**src/rtl/pipe_pkg.sv**
```systemverilog
// Shared types for the EX->MEM pipeline stage: payload layout and skid buffer states.
package pipe_pkg;

    typedef struct packed {
        logic [31:0] alu_result;
        logic [31:0] rs2_val;
        logic [4:0]  rd;
        logic        mem_read;
        logic        mem_write;
        logic        reg_write;
        logic        mem_to_reg;
        logic        branch_taken;
        logic [31:0] jump_target;
        logic        jal;
    } ex_mem_payload_t;

    typedef enum logic [1:0] {
        EMPTY,
        ONE,
        FULL
    } skid_state_e;

    localparam int EX_MEM_PAYLOAD_W = $bits(ex_mem_payload_t);

endpackage

```
**src/rtl/pipe_sat_counter.sv**
```systemverilog
// Saturating up-counter with a synchronous clear that wins over increment.
module pipe_sat_counter #(
    parameter int CNT_W = 16
) (
    input  logic             clk,
    input  logic             clr,
    input  logic             inc,
    output logic [CNT_W-1:0] cnt
);

    always_ff @(posedge clk) begin
        if (clr) begin
            cnt <= '0;
        end else if (inc && (cnt != '1)) begin
            cnt <= cnt + CNT_W'(1);
        end
    end

endmodule

```
**src/rtl/ex_mem_skid_stage.sv**
```systemverilog
// EX->MEM stage with valid/ready handshake, 2-entry skid buffer and synchronous flush.
// Define EX_MEM_PERF_EN to add the stall/flush performance counters.
module ex_mem_skid_stage
    import pipe_pkg::*;
#(
    parameter int PAYLOAD_W = EX_MEM_PAYLOAD_W,
    parameter int CNT_W     = 16
) (
    input  logic                 clk,
    input  logic                 reset,
    input  logic                 flush,
    input  logic                 in_valid,
    output logic                 in_ready,
    input  logic [PAYLOAD_W-1:0] in_data,
    output logic                 out_valid,
    input  logic                 out_ready,
    output logic [PAYLOAD_W-1:0] out_data
`ifdef EX_MEM_PERF_EN
    ,
    input  logic                 perf_clr,
    output logic [CNT_W-1:0]     stall_cnt,
    output logic [CNT_W-1:0]     flush_cnt
`endif
);

    skid_state_e          state, state_nxt;
    logic [PAYLOAD_W-1:0] main_q, main_nxt;
    logic [PAYLOAD_W-1:0] skid_q, skid_nxt;
    logic                 in_fire, out_fire;

    // Ready decodes straight from the state flop; nothing from out_ready reaches in_ready.
    assign in_ready  = (state != FULL);
    assign out_valid = (state != EMPTY);
    assign out_data  = out_valid ? main_q : '0;

    assign in_fire  = in_valid & in_ready;
    assign out_fire = out_valid & out_ready;

    always_comb begin
        state_nxt = state;
        main_nxt  = main_q;
        skid_nxt  = skid_q;
        unique case (state)
            EMPTY: begin
                if (in_fire) begin
                    state_nxt = ONE;
                    main_nxt  = in_data;
                end
            end
            ONE: begin
                if (in_fire && out_fire) begin
                    main_nxt = in_data;
                end else if (in_fire) begin
                    state_nxt = FULL;
                    skid_nxt  = in_data;
                end else if (out_fire) begin
                    state_nxt = EMPTY;
                end
            end
            FULL: begin
                if (out_fire) begin
                    state_nxt = ONE;
                    main_nxt  = skid_q;
                end
            end
            default: state_nxt = EMPTY;
        endcase
        // Payload registers may still load on a flush; they are invisible once EMPTY.
        if (flush) begin
            state_nxt = EMPTY;
        end
    end

    always_ff @(posedge clk) begin
        if (reset) begin
            state  <= EMPTY;
            main_q <= '0;
            skid_q <= '0;
        end else begin
            state  <= state_nxt;
            main_q <= main_nxt;
            skid_q <= skid_nxt;
        end
    end

`ifdef EX_MEM_PERF_EN
    logic cnt_clr;
    assign cnt_clr = reset | perf_clr;

    pipe_sat_counter #(.CNT_W(CNT_W)) u_stall_cnt (
        .clk (clk),
        .clr (cnt_clr),
        .inc (out_valid & ~out_ready),
        .cnt (stall_cnt)
    );

    pipe_sat_counter #(.CNT_W(CNT_W)) u_flush_cnt (
        .clk (clk),
        .clr (cnt_clr),
        .inc (flush & (state != EMPTY)),
        .cnt (flush_cnt)
    );
`endif

endmodule

```
**config.mk**
```make
export PLATFORM = asap7
export DESIGN_NAME = ex_mem_skid_stage
export DESIGN_NICKNAME = d
export VERILOG_FILES = /design/src/rtl/pipe_pkg.sv /design/src/rtl/pipe_sat_counter.sv /design/src/rtl/ex_mem_skid_stage.sv
export SDC_FILE = /design/constraint.sdc
export NUM_CORES = 1
export LEC_CHECK = 0
export BUFFER_PORTS_ARGS = -buffer_cell BUFx4_ASAP7_75t_R
export CAP_MARGIN = 20
export CORE_ASPECT_RATIO = 0.9
export CORE_MARGIN = 1
export CORE_UTILIZATION = 53
export CORNER = BC
export CTS_BUF_LIST = BUFx16f_ASAP7_75t_R
export DETAILED_ROUTE_END_ITERATION = 8
export GPL_TIMING_DRIVEN = 1
export HOLD_SLACK_MARGIN = 2.0
export PLACE_DENSITY_LB_ADDON = 0.05
export SLEW_MARGIN = 30
export SYNTH_ARGS = -nofsm -noshare
export SYNTH_HDL_FRONTEND = slang
export SYNTH_SLANG_ARGS = --single-unit
```
**constraint.sdc**
```tcl
# times in ps, capacitances in fF
create_clock -name clk -period 205 [get_ports clk]
set_input_delay 41 -clock clk [delete_from_list [all_inputs] [get_ports clk]]
set_output_delay 41 -clock clk [all_outputs]
set_load 5 [all_outputs]
```
==> results.md <==
- Global-route wire length before repair: around 5500 um
- Total track usage: between 10 and 15%
- Fraction of registers with async set or reset after synthesis: 0%
- Top achievable clock speed: roughly 4000 MHz
- Worst Hold End: skid_q[104]$_SDFFE_PP0P_
- RSZ-0062 raised after global routing: true
- Total power: between 0.003 and 0.004 W
- PortBufs: 220
- Layout cell share with drive strength beyond 1: a little under three fifths
- Count of TritonRoute iterations in the first routing pass: 4
- X dimension of the die: between 15 and 20 um
- Failing checks: setup timing
- CTS tree: done
- Max Slew Vio Count: 0
- Antenna cells: 0
- Number of nets in the final layout: 1617
- Post-synthesis sequential area ratio: ~41%
- Total via count after detailed routing: between 10000 and 15000
- Via count of the first global-routing pass: approximately 11000
- Area leader, netlist: DFFHQNx1_ASAP7_75t_R
- Required time reported for the critical path endpoint: approximately 250 ps
- DRT antenna net count: 0
- Static leakage power: around 160 nW
- Synthesized area per cell: about 0.13 um^2
- Worst hold slack after final layout: roughly 11 ps
- Clk root buf: BUFx16f_ASAP7_75t_R
- Floorplan die area: roughly 360 um^2
- Netlist cell types: 20
- Total nets after synthesis: about 1300
- Largest fanout of any net on the critical path: 76
- Die Y: roughly 18 um
- Max Root-Sink Buffers: 3
- Worst reg2reg path endpoint: main_q[30]$_SDFFE_PP0P_
- Sequential power share: roughly 47%
- Sw power: between 0.0009 and 0.001 W
- Number of instances in the synthesized netlist: roughly 1200
- Highest cell delay on the worst timing path: approximately 52 ps
- Crit path buf inv count: 4
- Data arrival at the endpoint of the critical path: 299 ps
- Crit path time final: between 200 and 300 ps
- Crit path setup slack, layout: -46.7 ps
- Detailed-placement wirelength estimate: approximately 2100 um
- Clock-pin transition on the worst setup and hold timing paths: approximately 20 ps
- Critical path class: flip-flop to flip-flop
- Length in cells of the worst reg-to-reg path: 7
- IR drop worst, VDD: between 7 and 8 mV
- HP Class: input pin to flip-flop
- Chain of cells forming the critical path: BUFx6f, BUFx6f, BUFx3, BUFx6f, AO21x1, OA211x2, OA21x2
- Number of fillers in the final layout: 1369
- Most instantiated flip-flop cell in the synthesis netlist: DFFHQNx1_ASAP7_75t_R
- Remaining global-route overflow: 0
- R2r startpoint: state[0]$_SDFFE_PP0P_
- Number of CTS-inserted buffers: 13
- Final GP Congestion: roughly 0.54
- Initial Util: 53.6%
- Number of vias per cell: between 7 and 8
- Hold-critical path depth: 2
- Type of element launching the critical path: flip-flop
- Share of the synthesized area in the top cell type: between 40% and 50%
- Final setup viols: 311
- Relative slew slack: 46.1%
- DRC violations left: 0
- Cts-stage hold buffer count: 0
- Max-Cap Viols: 0
- Clock latency on the worst-skew pair: about 54 ps
- Final-report hold violation count: 0
- Worst Hold Launch: in_data[104]
- Total non-filler cell area in the finished layout: 212 um^2
- Internal Pwr Total: 0.00275 W
- Flip-flop and latch count after synthesis: about 220
- Row Count: 59
- Clock skew: slightly above 5 ps
- Number of top-level design ports: approximately 220
- Power per standard cell area: around 17000 nW/um^2
- CTS HTree Levels: 1
- Cell repeated most along the worst path: BUFx6f_ASAP7_75t_R
- Clk sink count: 216
- Post-synthesis instance area: roughly 150 um^2
- Area growth syn-to-layout: 39.6%
- Reg-to-reg slack, setup: -47 ps
- Share of power burned in combinational logic: between 20% and 30%
- Placeable core area: around 280 um^2
- Drt wl/cell: 2.30 um
- Share of the clock period used by the worst path: 123%
- Slowest stage cell, crit path: DFFHQNx2_ASAP7_75t_R
- DRC violation total after the first TritonRoute iteration: between 200 and 250
- Share of power burned in the clock network: 31.3%
- Slew of the pin with the lowest slew margin: between 150 and 200 ps
- Largest net degree at the start of global routing: slightly below 80
- Dominant cell by count in the synthesized netlist: DFFHQNx1_ASAP7_75t_R
- Main area contributors after synthesis: DFFHQNx1_ASAP7_75t_R, OA211x2_ASAP7_75t_R, NOR2x1_ASAP7_75t_R
- Synth top cells by count: DFFHQNx1_ASAP7_75t_R, OA211x2_ASAP7_75t_R, NOR2x1_ASAP7_75t_R
- CP endpoint kind: flip-flop
- Share of total power consumed by net switching: between 20% and 30%
- Total of warnings raised by yosys: 1
- Post-Place Cell Area: about 180 um^2
- Post-Route WL: around 3700 um
- Cell class contributing the biggest share of worst-path delay: compound AO/OA/AOI/OAI gates
- Status: finished with violations
[power groups by stage]
stage	registers, W	logic [W]	clock network [W]
after CTS	0.00175	0.000713	0.00117
after global placement	0.00180	0.000563	0
final	0.00176	0.000788	0.00116
after global routing	0.00176	0.000812	0.00121
after detailed placement	0.00180	0.000566	0
after floorplan	0.00179	0.000413	0
[cells in the final DEF (no fill, tap or decap)]
cell type	Yosys	routed
OA211x2_ASAP7_75t_R	215	215
DFFHQNx1_ASAP7_75t_R	216	214
BUFx6f_ASAP7_75t_R	6	178
NOR2x1_ASAP7_75t_R	214	149
BUFx4_ASAP7_75t_R	0	120
INVx1_ASAP7_75t_R	111	111
AO21x1_ASAP7_75t_R	108	108
OA21x2_ASAP7_75t_R	107	107
NAND2x1_ASAP7_75t_R	109	81
NOR2x2_ASAP7_75t_R	0	65
BUFx12f_ASAP7_75t_R	1	47
BUFx3_ASAP7_75t_R	19	33
NAND2x2_ASAP7_75t_R	0	28
BUFx4f_ASAP7_75t_R	0	16
BUFx16f_ASAP7_75t_R	0	13
INVx2_ASAP7_75t_R	1	6
INVx3_ASAP7_75t_R	0	2
OAI21x1_ASAP7_75t_R	2	2
AND2x4_ASAP7_75t_R	0	2
OR3x2_ASAP7_75t_R	0	2
DFFHQNx2_ASAP7_75t_R	0	2
INVx4_ASAP7_75t_R	0	1
AND2x6_ASAP7_75t_R	0	1
AND2x2_ASAP7_75t_R	2	1
AO21x2_ASAP7_75t_R	1	1
NOR3x1_ASAP7_75t_R	1	1
AO22x1_ASAP7_75t_R	1	1
AND3x1_ASAP7_75t_R	1	1
OR3x4_ASAP7_75t_R	0	1
AND4x1_ASAP7_75t_R	1	1
BUFx10_ASAP7_75t_R	0	1
[timing repair]
item                       4_1_cts  5_1_grt
gates cloned                    22       23
setup buffers                   64       18
gates resized for setup        266      240
setup endpoints to repair      195      324
pin swaps                       69       59
[state kept, by name, indices dropped and copies added, names as in the netlist]
signal / cells
state: 2
skid_q: 107
main_q: 107
[how the worst max path moves through the flow]
stage | start | slack (ps) | cells after the start | end
floorplan | state[1]$_SDFFE_PP0P_ | -2 | 5 | out_data[100]
global placement | state[0]$_SDFFE_PP0P_ | -8 | 5 | main_q[17]$_SDFFE_PP0P_
detailed placement | state[0]$_SDFFE_PP0P_ | -10 | 5 | main_q[16]$_SDFFE_PP0P_
CTS | state[1]$_SDFFE_PP0P_ | -33 | 4 | out_data[99]
global route | state[1]$_SDFFE_PP0P_ | -38 | 4 | out_data[50]
finish | state[0]$_SDFFE_PP0P_ | -47 | 7 | main_q[30]$_SDFFE_PP0P_
[through the flow]
| stage | setup WS, ps | TNS, ps | instances | util [%] |
|---|---|---|---|---|
| floorplan | -2.28 | -40.5 | 1208 | - |
| CTS | -32.7 | -6360 | 1593 | 70.1 |
| detailed placement | -9.77 | -397 | 1486 | 62.0 |
| global route | -38.0 | -7765 | 1629 | 74.8 |
| finish | -46.7 | -7096 | 1629 | 74.8 |
| global placement | -8.48 | -338 | 1486 | 62.0 |
[cells by family after synthesis]
kind of cell | share of synthesized area (%)
AO/OA/AOI/OAI | 30.2
AND/OR/NAND/NOR | 19.0
buffers and inverters | 9.43
flip-flops | 41.4
[layer usage]
metal / up-vias / global-route usage (%) / share of wire (%) / routed length, um
M2: 6537 / 28.9 / 39 / 1470
M3: 795 / 22.6 / 47 / 1750
M4: 138 / 2.96 / 11 / 403
M1: 4654 / - / - / -
M7: - / 0 / 0 / 0
M6: 0 / 0 / 0 / 0
M5: 0 / 2.28 / 3.0 / 112
[area by class of cell]
cell class                      instances  area, um^2  area share (%)
Clock buffer                           13        4.17            1.96
Clock inverter                          8       0.452           0.213
Inverter                              112        4.99            2.35
Multi-Input combinational cell        767        80.8            38.1
Sequential cell                       216        63.0            29.7
Tap cell                              118        3.44            1.62
Timing Repair Buffer                  395        55.5            26.1
(Power assumes the default switching activity.)
